--- src/rtl/flp_generator.sv ---
// flp_generator: periodic IEEE 802.3 auto-negotiation Fast Link Pulse burst
// generator for the 10BASE-T transmit pair.
//
// A free-running burst counter wraps every BURST_PERIOD cycles. Alongside it,
// a slot/offset counter pair tracks cnt / SLOT and cnt % SLOT so that no
// divider is needed. Even slots 0..32 carry clock pulses. Odd slots 1..31
// carry LCW bits, LSB first. Everything after slot 32 is idle until the wrap.
// Txp and Txn are both registered, and Txn is held low permanently.
module flp_generator #(
    parameter int          CLK_HZ       = 100_000_000,
    parameter int          PULSE_W      = 10,
    parameter int          SLOT         = 6250,
    parameter int          BURST_PERIOD = 1_600_000,
    parameter logic [15:0] LCW          = 16'h0021
) (
    input  logic clk,
    input  logic resetn,
    output logic Txp,
    output logic Txn
);

    localparam int CNT_W = (BURST_PERIOD > 1) ? $clog2(BURST_PERIOD) : 1;
    localparam int OFF_W = (SLOT > 1) ? $clog2(SLOT) : 1;

    // Slot 33 is the first idle slot. The slot counter saturates there so
    // that it fits in 6 bits whatever BURST_PERIOD is.
    localparam logic [5:0] LAST_SLOT = 6'd32;
    localparam logic [5:0] IDLE_SLOT = 6'd33;

    // Reject parameter sets that would produce overlapping or truncated bursts.
    if (CLK_HZ <= 0) begin : g_bad_clk
        $error("flp_generator: CLK_HZ must be positive");
    end
    if (PULSE_W < 1) begin : g_bad_pulse
        $error("flp_generator: PULSE_W must be at least 1");
    end
    if (SLOT <= PULSE_W) begin : g_bad_slot
        $error("flp_generator: SLOT must exceed PULSE_W");
    end
    if (BURST_PERIOD < 33 * SLOT) begin : g_bad_period
        $error("flp_generator: BURST_PERIOD must be at least 33*SLOT");
    end

    logic [CNT_W-1:0] cnt_q, cnt_d;
    logic [OFF_W-1:0] off_q, off_d;
    logic [5:0]       slot_q, slot_d;
    logic             txp_q, txp_d;
    logic             txn_q;

    logic             cnt_wrap;
    logic             off_wrap;
    logic             slot_en;

    // Counter next-state: the burst counter wraps, and the slot and offset
    // counters follow it.
    always_comb begin
        cnt_wrap = (cnt_q == CNT_W'(BURST_PERIOD - 1));
        off_wrap = (off_q == OFF_W'(SLOT - 1));
        cnt_d    = cnt_q + CNT_W'(1);
        off_d    = off_q + OFF_W'(1);
        slot_d   = slot_q;
        if (cnt_wrap) begin
            cnt_d  = '0;
            off_d  = '0;
            slot_d = '0;
        end else if (off_wrap) begin
            off_d = '0;
            if (slot_q < IDLE_SLOT) begin
                slot_d = slot_q + 6'd1;
            end
        end
    end

    // Pulse condition for the current counter value. Clock slots are always
    // enabled. A data slot is enabled only when its LCW bit is 1.
    always_comb begin
        slot_en = 1'b1;
        if (slot_q[0]) begin
            slot_en = LCW[slot_q[4:1]];
        end
        txp_d = (slot_q <= LAST_SLOT) && (off_q < OFF_W'(PULSE_W)) && slot_en;
    end

    // Counter and line registers. Reset clears the line at once and restarts
    // the burst from slot 0.
    always_ff @(posedge clk or negedge resetn) begin
        if (!resetn) begin
            cnt_q  <= '0;
            off_q  <= '0;
            slot_q <= '0;
            txp_q  <= 1'b0;
            txn_q  <= 1'b0;
        end else begin
            cnt_q  <= cnt_d;
            off_q  <= off_d;
            slot_q <= slot_d;
            txp_q  <= txp_d;
            txn_q  <= 1'b0;
        end
    end

    assign Txp = txp_q;
    assign Txn = txn_q;

endmodule

--- config.mk ---
export PLATFORM = ihp-sg13g2
export DESIGN_NAME = flp_generator
export DESIGN_NICKNAME = d
export VERILOG_FILES = /design/src/rtl/flp_generator.sv
export SDC_FILE = /design/constraint.sdc
export NUM_CORES = 1
export LEC_CHECK = 0
export BUFFER_PORTS_ARGS = -buffer_cell sg13g2_buf_4
export CAP_MARGIN = 10
export CELL_PAD_IN_SITES_DETAIL_PLACEMENT = 0
export CELL_PAD_IN_SITES_GLOBAL_PLACEMENT = 1
export CORE_UTILIZATION = 45
export DETAILED_ROUTE_END_ITERATION = 16
export PLACE_DENSITY = 0.83
export SLEW_MARGIN = 10
export SYNTH_ARGS = -nofsm -noshare
export SYNTH_HDL_FRONTEND = slang
export SYNTH_SLANG_ARGS = --single-unit
--- constraint.sdc ---
create_clock -name clk -period 1.6 [get_ports clk]
set_input_delay 0.16 -clock clk [delete_from_list [all_inputs] [get_ports clk]]
set_output_delay 0.16 -clock clk [all_outputs]
set_load 0.1 [all_outputs]
==> After elaboration in Yosys (flattened, before gate mapping) <==
Memories as Yosys holds them, arrays and structs flattened.
Index checks and enable logic that the tools add are counted.
{ "totals": {"n_memories": 1, "ff_bits": 41, "romBits": 16} }
{ "classes": {"n_reduce_logical": 5, "order_cmp": 4, "eq_ne": 2, "n_mux": 8, "add_sub_neg": 3} }
{ "mem_list": {"columns": ["name", "words", "width", "read_ports", "rd_ports_with_merged_regs", "write_ports", "line_no", "text"], "rows": [
  ["(no name shown)", 16, 1, 1, 0, 0, "79", "slot_en = LCW[slot_q[4:1]];"]
]} }
{ "op_table": {"columns": ["cell", "n"], "rows": [
  ["two-way mux 13 bit", 2],
  ["adder 21 x 1 -> 21 bit, second input constant", 1],
  ["== test 21 bit, second input constant", 1],
  ["two-way mux 21 bit", 1],
  ["two-way mux 6 bit", 3],
  ["adder 13 x 1 -> 13 bit, second input constant", 1],
  ["== test 13 bit, second input constant", 1],
  ["< comparator 13 x 4 -> 1 bit, second input constant", 1],
  ["adder 6 x 1 -> 6 bit, second input constant", 1],
  ["less-or-equal comparator 6 bit, second input constant", 1],
  ["< comparator 6 bit, second input constant", 1],
  ["< comparator 4 x 5 -> 1 bit, second input constant", 1],
  ["nonzero test 2 bit", 2],
  ["logical AND 1 bit", 2],
  ["two-way mux 1 bit", 2],
  ["AND reduction 2 bit", 1]
]} }

==> Longest topological paths before layout <==
Gate-level depths: netlist (run 1).
{ "depth": {"depth_word": 4, "mapped_depth": 7, "ltp_nobuf": 5} }

==> Least setup slack after synthesis (run 1) <==
Ideal clock, no wire load.
{ "synth_timing": {"path_kind": "reg-to-reg", "from": "register cnt_q[0]", "to": "register cnt_q[20]", "t_arrival_ns": 0.990, "n_path_buf": 1, "setup_time_ns": 0.119, "stages_incl_launch_ff": 7, "required_time_ns": 1.481, "slack_ns": 0.491, "path_cell_list": "dfrbpq_1 nand4_1 nor3_2 buf_4 nand4_1 xnor2_1 nor2_2"} }
{ "synth_via": {"elab_chain_cells": 2} }
{ "synth_rtl": {"columns": ["element", "line_no", "text"], "rows": [
  ["from (decl)", "44", "logic [CNT_W-1:0] cnt_q, cnt_d;"],
  ["from (signal assigned)", "94", "cnt_q <= cnt_d;"],
  ["adder 21 x 1 -> 21 bit or == test 21 bit (tied branches)", "59, 57", null],
  ["two-way mux 21 bit *", "62", "if (cnt_wrap) begin"],
  ["via cnt_d[20]", "44", null]
]} }
Mark *: on every way through the listed nets, which the timed path passes. The rest lies on a longest branch.
A chain may end at the register's enable or synchronous reset.

==> Final worst setup path (run 1) <==
{ "layout_timing": {"from": "register cnt_q[0]", "to": "register cnt_q[12]"} }
The elaborated chain is that of the path after synthesis.

==> Flow_metrics.wiki, run 1 <==
{| class="wikitable"
! Metric !! Value
|-
| Outcome || completed
|-
| Hold WC Path Type || input pin to async pin
|-
| Number of max-fanout violations in the final report || 0
|-
| Fin crit period || 1.286 ns
|-
| Crit path setup slack, layout || 0.3138 ns
|-
| Wire length reported by the detailed router || 4.539 mm
|-
| Final weighted congestion in routability-driven placement || 0.4355
|-
| Largest driver fanout on the critical path || 8
|-
| Nature of the critical path startpoint || flip-flop
|-
| Type of destination of the critical path || flip-flop
|-
| Multiplexer area fraction after synthesis || 0%
|-
| Count of nets after finishing || 215
|-
| Gate count after technology mapping || 193
|-
| Start-to-end type of the worst setup path || flip-flop to flip-flop
|-
| Setup slack at placement || 0.3135 ns
|-
| Count of pins on the block boundary || 4
|-
| Area growth from synthesis to layout || 6.301%
|-
| Synth unique cells || 27
|-
| Routed vias || 1333
|-
| Remaining max-slew budget at the tightest pin || 86.47%
|-
| Fraction of synthesized cell area in xor and xnor cells || 13.01%
|-
| Dominant combinational cell family by area after synthesis || simple AND/OR/NAND/NOR gates
|-
| First-pass GRT wire length || 8.042 mm
|-
| Highest clock rate || 777.5 MHz
|-
| Drt drc || 0
|-
| Setup violations, final || 0
|-
| Post-CTS Setup Bufs || 0
|-
| Buffer cell driving the clock tree root || sg13g2_buf_4
|-
| Overall power of the completed layout || 1.834 mW
|-
| Post-Route Utilization || 49.17%
|-
| Mapped Avg Cell Area || 18.50 sq um
|-
| Tot GR Track Use || 4.580%
|-
| Worst-path clk slew || 0.05 ns
|-
| Final sum of negative setup slack || 0 ns
|-
| Remaining antenna violation count after routing || 0
|-
| Number of antenna cells inserted || 0
|-
| Core ar. || 7720 sq um
|-
| CTS tree || done
|-
| Critical Path RT || 1.71 ns
|-
| Avg WL per Cell || 20.82 microns
|-
| Post_cts resized || 0
|-
| Final hold violation count || 0
|-
| Total Die Area || 15400 sq um
|-
| X dimension of the die || 124.1 microns
|-
| Cell area power density || 483.2 nW/um^2
|-
| Number of buffers inserted by port buffering || 2
|-
| Max-capacitance violation count || 0
|-
| Longest Clk Path Bufs || 2
|-
| Transition time of the tightest slew-check pin || 0.3392 ns
|-
| Residual overflow from global routing || 0
|-
| Primary flip-flop cell chosen by synthesis mapping || sg13g2_dfrbpq_1
|-
| Fraction of the yosys area taken by sequential cells || 56.25%
|-
| LEAKAGE || 257.5 nW
|-
| Synth warn || 1
|-
| H-tree depth || 3
|-
| Number of storage elements in the synthesis netlist || 41
|-
| Count of filler cells inserted in the layout || 458
|-
| Vias/cell || 6.115
|-
| First-pass iteration count of the detailed router || 4
|-
| Via count of the first global-routing pass || 1455
|-
| Total CTS buffers || 9
|-
| CTS Hold Bufs || 0
|-
| Initial cell density of the core || 46.25%
|-
| Fraction of layout cells with a size suffix above 1 || 8.257%
|-
| # Taps || 0
|-
| Commonest non-fill, non-tap cells in the layout || sg13g2_dfrbpq_1, sg13g2_inv_1, sg13g2_nor2_1, sg13g2_xor2_1, sg13g2_xnor2_1
|-
| Fraction of the cycle the final worst path needs || 80.39%
|-
| Simple-gate area share of the yosys netlist || 23.42%
|-
| Antenna violations before repair || 0
|-
| Post-synthesis instance area || 3571 sq um
|-
| Most common cell after layout, fill and taps aside || sg13g2_dfrbpq_1
|-
| RSZ-0062 raised after global routing || no
|-
| Share of the synthesized area in compound gates (AO/OA/AOI/OAI) || 3.811%
|-
| Worst-case clock skew || 0.006888 ns
|-
| Iteration-0 DRC Markers || 30
|-
| Synthesized net count || 195
|-
| Worst-Skew Late Latency || 0.23 ns
|-
| Number of max-slew violations in the final report || 0
|-
| Placed wire-length estimate || 3.297 mm
|-
| Arrival time at the worst endpoint || 1.40 ns
|-
| Clock sink count || 41
|-
| Largest net degree at the start of global routing || 9
|-
| Chip height || 124.1 microns
|-
| Num rows || 23
|-
| Highest ir drop seen on vdd || 5.289 mV
|}
state kept, by name, summed over array words and instances (netlist names):
signal / cells
slot_q: 6
cnt_q: 21
Txp: 1
off_q: 13
per-layer routing:
metal,track usage [%],up-vias,routed length (microns),share of wire [%]
Metal1,-,733,-,-
Metal2,11.04,580,2552,56
Metal3,7.685,20,1899,42
Metal4,0,0,88,1.9
Metal5,0,-,0,0
layout make-up:
type	count	area (sq um)	area share, %
sequential	41	2009	52.92
multi-input combinational	135	1437	37.86
clock buffer	9	130.6	3.442
timing repair buffer	13	108.9	2.868
inverter	12	65.32	1.721
clock inverter	7	38.10	1.004
tie	1	7.258	0.1912
logic make-up (layout without fill, tap and decap cells):
| family | count (synthesis) | count (layout) |
|---|---|---|
| AOI/OAI and AO/OA | 15 | 15 |
| DFF | 41 | 41 |
| and+or+nand+nor | 88 | 88 |
| other | 1 | 1 |
| buffers and inverters | 16 | 41 |
| xor gates and xnor gates | 32 | 32 |
final timing paths:
check	from	end	slack (ns)	depth (start not counted)
max	cnt_q[0]$_DFF_PN0_	cnt_q[12]$_DFF_PN0_	0.31	5
min	resetn	slot_q[1]$_DFFE_PN0P_	0.13	1
max reg2reg	cnt_q[0]$_DFF_PN0_	cnt_q[12]$_DFF_PN0_	0.31	5
min reg2reg	cnt_q[3]$_DFF_PN0_	cnt_q[3]$_DFF_PN0_	0.29	1
max in group asynchronous	resetn	cnt_q[7]$_DFF_PN0_	1.02	3
min in group clk	cnt_q[3]$_DFF_PN0_	cnt_q[3]$_DFF_PN0_	0.29	1
through the flow:
stage	instance area [sq um]	instances	hold slack, ns
after floorplan	3571	193	0.2570
after global placement	3627	202	0.2730
after detailed placement	3627	202	0.2821
after CTS	3796	218	0.1210
after global routing	3796	218	0.1062
final	3796	218	0.1281
where the power goes:
group | switching [mW] | total, mW | internal [mW]
Clock | 0.231 | 0.450 | 0.219
Sequential | 0 | 1.36 | 1.36
Combinational | 0.0179 | 0.0213 | 0.00340
Total | 0.248 | 1.83 | 1.59
synth_stat cells, drive strengths merged, types with 3 or more instances:
library cell,number,area share (%)
nand2,16,3.4
xnor2,16,6.5
nand3,8,2.0
buf,4,1.5
xor2,16,6.5
and4,3,1.2
nor3,3,1.2
and2,6,1.5
nand4,15,4.6
nor4,8,2.7
nor2,22,4.8
inv,12,1.8
o21ai,9,2.3
a21oi,6,1.5
dfrbpq,41,56
critical path: stages, from the launching register on:
cell             delay [ns]
sg13g2_dfrbpq_1        0.23
sg13g2_nand4_1         0.27
sg13g2_nor3_2          0.19
sg13g2_buf_1           0.20
sg13g2_nand4_1         0.16
sg13g2_xnor2_1         0.12
Power figures use the tool's default switching activity.
==> inputs of run 2 (changes only) <==
--- a/config.mk
+++ b/config.mk
@@ -11,7 +11,7 @@
 export CELL_PAD_IN_SITES_GLOBAL_PLACEMENT = 1
 export CORE_UTILIZATION = 45
 export DETAILED_ROUTE_END_ITERATION = 16
-export PLACE_DENSITY = 0.83
+export PLACE_DENSITY = 0.86
 export SLEW_MARGIN = 10
 export SYNTH_ARGS = -nofsm -noshare
 export SYNTH_HDL_FRONTEND = slang
==> constraint.sdc (replaced) <==
create_clock -name clk -period 1.1 [get_ports clk]
set_input_delay 0.11 -clock clk [delete_from_list [all_inputs] [get_ports clk]]
set_output_delay 0.11 -clock clk [all_outputs]
set_load 0.1 [all_outputs]
==> run 2 against run 1 <==
Power is 46% higher. Clock skew is 0.0019 ns lower. Count of clock-buffer cells in the layout stayed put. Sequential cell count stayed put. Worst hold slack worse by 0.042 ns. Non-clock buffer count is 44 higher. Critical path depth is 1 higher. Largest cell class unchanged. Highest routed layer unchanged.
==> Flow_metrics.wiki, run 2 (same netlist as run 1, synthesis figures left out) <==
{| class="wikitable"
! Metric !! Value
|-
| # Taps || 0
|-
| Worst-Skew Late Latency || 0.23 ns
|-
| Register name with the most flops || cnt_q
|-
| Drt drc || 0
|-
| Fin crit period || 1.076 ns
|-
| Nature of the critical path startpoint || flip-flop
|-
| Longest Clk Path Bufs || 2
|-
| Wire length reported by the detailed router || 4.943 mm
|-
| RSZ-0062 raised after global routing || yes
|-
| First-pass iteration count of the detailed router || 4
|-
| Max-capacitance violation count || 0
|-
| Critical Path RT || 1.21 ns
|-
| Cell area power density || 643.6 nW/um^2
|-
| Cell depth of the worst flop-to-flop path || 6
|-
| Highest ir drop seen on vdd || 5.880 mV
|-
| CTS tree || done
|-
| Count of nets after finishing || 259
|-
| Buffer cell driving the clock tree root || sg13g2_buf_4
|-
| CTS Hold Bufs || 0
|-
| Fraction of layout cells with a size suffix above 1 || 12.98%
|-
| Number of max-fanout violations in the final report || 0
|-
| Remaining max-slew budget at the tightest pin || 90.86%
|-
| Cell with the largest stage delay on the worst path || sg13g2_dfrbpq_2
|-
| Num rows || 23
|-
| Start-to-end type of the worst setup path || flip-flop to flip-flop
|-
| Flip-flop count of the largest register, all copies and words added || 21
|-
| Storage cell area || 2018 sq um
|-
| Largest driver fanout on the critical path || 3
|-
| Type of destination of the critical path || flip-flop
|-
| Largest net degree at the start of global routing || 9
|-
| Vias/cell || 5.618
|-
| Hold WC Path Type || input pin to async pin
|-
| Area of all placed cells without fillers || 4162 sq um
|-
| Core ar. || 7720 sq um
|-
| Final weighted congestion in routability-driven placement || 0.4376
|-
| Number of max-slew violations in the final report || 0
|-
| Largest registers || cnt_q: 21 flops, off_q: 13 flops, slot_q: 6 flops
|-
| Area growth from synthesis to layout || 16.56%
|-
| Total CTS buffers || 9
|-
| Cell area after placement || 3905 sq um
|-
| Delay contributed by the slowest stage of the critical path || 0.20 ns
|-
| Iteration-0 DRC Markers || 49
|-
| Most common cell after layout, fill and taps aside || sg13g2_buf_1
|-
| Transition time of the tightest slew-check pin || 0.2291 ns
|-
| Combined area of the multi-input logic cells || 1455 sq um
|-
| Outcome || completed
|-
| X dimension of the die || 124.1 microns
|-
| Residual overflow from global routing || 0
|-
| Placed wire-length estimate || 3.642 mm
|-
| Antenna violations before repair || 0
|-
| Number of antenna cells inserted || 0
|-
| Chip height || 124.1 microns
|-
| Worst-case clock skew || 0.004990 ns
|-
| Total Die Area || 15400 sq um
|-
| Highest clock rate || 929.6 MHz
|-
| Clock sink count || 41
|-
| Via count of the first global-routing pass || 1477
|-
| Worst path cell trace || nand4_1 -> nor3_2 -> nand4_1 -> buf_2 -> nand3b_1 -> a21oi_1
|-
| Arrival time at the worst endpoint || 1.18 ns
|-
| Number of buffers inserted by port buffering || 2
|-
| Commonest non-fill, non-tap cells in the layout || sg13g2_buf_1, sg13g2_dfrbpq_1, sg13g2_inv_1, sg13g2_nor2_1
|-
| LEAKAGE || 237.7 nW
|-
| Avg WL per Cell || 18.87 microns
|-
| First-pass GRT wire length || 8.092 mm
|-
| Setup violations, final || 0
|-
| Count of pins on the block boundary || 4
|-
| Tot GR Track Use || 4.613%
|-
| Minimum hold slack || 0.08622 ns
|-
| Routed vias || 1472
|-
| H-tree depth || 3
|-
| Remaining antenna violation count after routing || 0
|-
| Fraction of the cycle the final worst path needs || 97.80%
|-
| Worst path most repeated cell || sg13g2_nand4_1
|-
| Count of filler cells inserted in the layout || 438
|-
| Worst-path clk slew || 0.05 ns
|-
| Final hold violation count || 0
|-
| Initial cell density of the core || 46.25%
|}
[run 2: cell type report]
| type | instances | share of cell area (%) |
|---|---|---|
| tie | 1 | 0.1744 |
| clock buffer | 9 | 3.139 |
| sequential | 41 | 48.47 |
| clock inverter | 7 | 0.9154 |
| inverter | 12 | 1.569 |
| timing repair buffer | 57 | 10.77 |
| multi-input combinational | 135 | 34.96 |
[run 2: power by group]
group          internal (mW)  total [mW]  switching (mW)
clock network          0.319       0.662           0.342
registers               1.98        1.98               0
logic                0.00630      0.0325          0.0262
[run 2: worst max-delay path, delay by kind of cell, from the launching register on]
kind / cells / cell delay, ns
AND/OR/NAND/NOR: 4 / 0.56
flip-flops: 1 / 0.20
buffers and inverters: 1 / 0.11
AO/OA/AOI/OAI: 1 / 0.08
[run 2: timing repair]
| action | 4_1_cts | 5_1_grt |
|---|---|---|
| gates resized for setup | 1 | 9 |
| pin swaps | 3 | 9 |
| setup buffers | 1 | 6 |
| setup endpoints to repair | 7 | 27 |
[run 2: path summary, 6_finish.rpt]
path	start	end	slack, ns
max in group asynchronous	resetn	off_q[10]$_DFF_PN0_	0.72
min	resetn	cnt_q[20]$_DFF_PN0_	0.09
max	cnt_q[12]$_DFF_PN0_	cnt_q[19]$_DFF_PN0_	0.02
max reg2reg	cnt_q[12]$_DFF_PN0_	cnt_q[19]$_DFF_PN0_	0.02
min in group clk	cnt_q[7]$_DFF_PN0_	cnt_q[7]$_DFF_PN0_	0.29
min reg2reg	cnt_q[7]$_DFF_PN0_	cnt_q[7]$_DFF_PN0_	0.29
[run 2: routing by layer]
| metal | vias up | track usage [%] | routed length [microns] |
|---|---|---|---|
| Metal5 | - | 0 | 0 |
| Metal4 | 0 | 0 | 62 |
| Metal3 | 15 | 7.342 | 2110 |
| Metal1 | 822 | - | - |
| Metal2 | 635 | 11.65 | 2770 |
[run 2: metrics by stage]
| stage | setup TNS (ns) | util [%] | instances | power, mW | setup WS, ns |
|---|---|---|---|---|---|
| after floorplan | 0 | - | 193 | 2.015 | 0.009798 |
| after global placement | 0 | 50.58 | 239 | 2.040 | 0.02374 |
| after detailed placement | -0.05747 | 50.58 | 239 | 2.039 | -0.03913 |
| after CTS | 0 | 53.00 | 256 | 2.691 | 0.00001210 |
| after global routing | -0.8035 | 53.91 | 262 | 2.751 | -0.1008 |
| final | 0 | 53.91 | 262 | 2.679 | 0.02423 |
==> inputs of run 3 (changes only) <==
--- a/config.mk
+++ b/config.mk
@@ -9,6 +9,7 @@
 export CAP_MARGIN = 10
 export CELL_PAD_IN_SITES_DETAIL_PLACEMENT = 0
 export CELL_PAD_IN_SITES_GLOBAL_PLACEMENT = 1
+export CORE_MARGIN = 30
 export CORE_UTILIZATION = 45
 export DETAILED_ROUTE_END_ITERATION = 16
 export PLACE_DENSITY = 0.86
==> run 3 against run 2 <==
Utilization increased by 0.94 points. Global-route usage shrank 1.3 points. Worst hold slack better by 0.0049 ns. Non-clock buffer count grew 6. Via count increased by 4.1%. Fmax down 1.3%. Wire length rose by 4.6%. Cell count is 2.3% higher. Design area increased by 1.7%. Sequential power hardly changed. Count of clock-buffer cells in the layout unchanged. Clock skew is 0.0020 ns lower. Critical path type unchanged. Critical endpoint is now cnt_q[20]$_DFF_PN0_. Largest power group unchanged.
==> Flow_metrics.wiki, run 3 (same netlist as run 1, synthesis figures left out) <==
{| class="wikitable"
! Metric !! Value
|-
| Worst path most repeated cell || sg13g2_nand4_1
|-
| Count of nets after finishing || 265
|-
| Chip height || 149.1 microns
|-
| Area growth from synthesis to layout || 18.60%
|-
| Core ar. || 7720 sq um
|-
| Final weighted congestion in routability-driven placement || 0.4553
|-
| Critical Path RT || 1.21 ns
|-
| Residual overflow from global routing || 0
|-
| # Taps || 0
|-
| Net switching power of the design || 0.3727 mW
|-
| Flip-flop count of the largest register, all copies and words added || 21
|-
| Max-capacitance violation count || 0
|-
| Delay contributed by the slowest stage of the critical path || 0.19 ns
|-
| RSZ-0062 raised after global routing || yes
|-
| Drt drc || 0
|-
| Share of total power in combinational logic || 1.2%
|-
| Tot GR Track Use || 3.334%
|-
| Worst-case clock skew || 0.002941 ns
|-
| Iteration-0 DRC Markers || 103
|-
| Total CTS buffers || 9
|-
| Fraction of the cycle the final worst path needs || 99.12%
|-
| Clock sink count || 41
|-
| Remaining antenna violation count after routing || 0
|-
| Final hold violation count || 0
|-
| Fin crit period || 1.090 ns
|-
| Largest driver fanout on the critical path || 7
|-
| Highest clock rate || 917.2 MHz
|-
| X dimension of the die || 149.1 microns
|-
| Worst-path clk slew || 0.05 ns
|-
| Transition time of the tightest slew-check pin || 0.2472 ns
|-
| Arrival time at the worst endpoint || 1.20 ns
|-
| Antenna violations before repair || 0
|-
| Proportion of power drawn by the clock network || 24.8%
|-
| Buffer cell driving the clock tree root || sg13g2_buf_4
|-
| First-pass GRT wire length || 8.460 mm
|-
| Nature of the critical path startpoint || flip-flop
|-
| Worst path cell trace || nand4_1 -> buf_2 -> nor3_2 -> buf_8 -> nand4_1 -> xnor2_1 -> nor2_2
|-
| Capture point of the worst reg-to-reg path || cnt_q[20]$_DFF_PN0_
|-
| Number of antenna cells inserted || 0
|-
| Commonest non-fill, non-tap cells in the layout || sg13g2_buf_1, sg13g2_dfrbpq_1, sg13g2_inv_1, sg13g2_nor2_1
|-
| Fraction of layout cells with a size suffix above 1 || 12.31%
|-
| Cell with the largest stage delay on the worst path || sg13g2_dfrbpq_2
|-
| Setup violations, final || 0
|-
| H-tree depth || 3
|-
| Wire length reported by the detailed router || 5.169 mm
|-
| Via count of the first global-routing pass || 1594
|-
| Highest ir drop seen on vdd || 9.539 mV
|-
| Placed wire-length estimate || 3.669 mm
|-
| Number of max-fanout violations in the final report || 0
|-
| Start-to-end type of the worst setup path || flip-flop to flip-flop
|-
| Longest Clk Path Bufs || 2
|-
| Internal power component || 2.307 mW
|-
| Type of destination of the critical path || flip-flop
|-
| CTS tree || done
|-
| Total Die Area || 22220 sq um
|-
| Cell area power density || 632.8 nW/um^2
|-
| Final standard cell count with taps included and fillers excluded || 268
|-
| Largest registers || cnt_q: 21 flops, off_q: 13 flops, slot_q: 6 flops
|-
| Largest net degree at the start of global routing || 9
|-
| Cell depth of the worst flop-to-flop path || 7
|-
| Proportion of power drawn by flip-flops and latches || 74.0%
|-
| Post-Place Cells || 241
|-
| Final sum of negative setup slack || 0 ns
|-
| Avg WL per Cell || 19.29 microns
|-
| Most common cell after layout, fill and taps aside || sg13g2_buf_1
|-
| CTS Hold Bufs || 0
|-
| Hold WC Path Type || input pin to async pin
|-
| LEAKAGE || 240.5 nW
|-
| Overall power of the completed layout || 2.680 mW
|-
| Count of pins on the block boundary || 4
|-
| Vias/cell || 5.720
|-
| Number of max-slew violations in the final report || 0
|-
| Switching power share of the total || 13.91%
|-
| Routed vias || 1533
|-
| Remaining max-slew budget at the tightest pin || 90.14%
|-
| First-pass iteration count of the detailed router || 4
|-
| Worst reg2reg path startpoint || cnt_q[3]$_DFF_PN0_
|-
| Register name with the most flops || cnt_q
|-
| Number of buffers inserted by port buffering || 2
|-
| Worst-Skew Late Latency || 0.22 ns
|-
| Setup slack on the worst flop-to-flop path || 0.01 ns
|-
| Outcome || completed
|-
| Num rows || 23
|-
| Initial cell density of the core || 46.25%
|}
-- run 3: cell count changes in the layout (fill, tap and decap cells not counted) --
cell,change
sg13g2_nor3_1,-1
sg13g2_dfrbpq_2,-3
sg13g2_buf_8,+2
sg13g2_nor2_2,+1
sg13g2_dfrbpq_1,+3
sg13g2_nor3_2,+1
sg13g2_buf_1,+6
sg13g2_buf_2,-1
sg13g2_nor2_1,-1
sg13g2_buf_4,-1
-- run 3: routing by layer --
metal / GRT usage, % / wire length (microns) / vias up / share of wire (%)
Metal1: - / - / 834 / -
Metal2: 8.280 / 2826 / 681 / 55
Metal3: 5.340 / 2248 / 16 / 43
Metal4: 0.04099 / 91 / 2 / 1.8
Metal5: 0 / 2 / - / 0.039
-- run 3: worst max-delay path by stage --
stage	slack, ns	cells past startpoint	start	endpoint
3_3_place_gp	-0.02	6	cnt_q[7]$_DFF_PN0_	cnt_q[20]$_DFF_PN0_
6_report	0.01	7	cnt_q[3]$_DFF_PN0_	cnt_q[20]$_DFF_PN0_
4_1_cts	0.005	5	cnt_q[19]$_DFF_PN0_	off_q[3]$_DFF_PN0_
3_5_place_dp	-0.03	6	cnt_q[3]$_DFF_PN0_	cnt_q[20]$_DFF_PN0_
5_1_grt	-0.09	6	cnt_q[2]$_DFF_PN0_	cnt_q[19]$_DFF_PN0_
2_1_floorplan	0.01	6	cnt_q[0]$_DFF_PN0_	cnt_q[20]$_DFF_PN0_
-- run 3: power groups by stage --
stage,sequential (mW),combinational (mW),clock [mW]
after global routing,1.98,0.0356,0.737
final,1.98,0.0326,0.665
after detailed placement,2.01,0.0327,0
after floorplan,2.01,0.00726,0
after global placement,2.01,0.0327,0
after CTS,1.98,0.0328,0.687
-- run 3: cell type report --
cell class | count | area (sq um)
Fill cell | 408 | 3485
Sequential cell | 41 | 2012
Multi-Input combinational cell | 135 | 1466
Timing Repair Buffer | 63 | 515.3
Clock buffer | 9 | 130.6
Inverter | 12 | 65.32
Clock inverter | 7 | 38.10
Tie cell | 1 | 7.258
-- run 3: what timing repair did --
item,4_1_cts,5_1_grt
resized for setup,2,10
setup endpoints to repair,17,28
setup buffers,3,9
pin swaps,4,12
-- run 3: critical path: cells and delay by family, from the launching register on --
family / cells / cell delay [ns]
DFF: 1 / 0.19
xor gates and xnor gates: 1 / 0.13
and+or+nand+nor: 4 / 0.42
buffers and inverters: 2 / 0.24
-- run 3: through the flow --
stage	worst slack [ns]	utilization (%)	cell area, sq um	hold slack, ns
after detailed placement	-0.02866	50.69	3914	0.2869
after CTS	0.004880	53.40	4122	0.08584
after global routing	-0.08841	54.85	4235	0.07185
after global placement	-0.01633	50.69	3914	0.2772
after floorplan	0.009798	-	3571	0.2070
final	0.009712	54.85	4235	0.09109
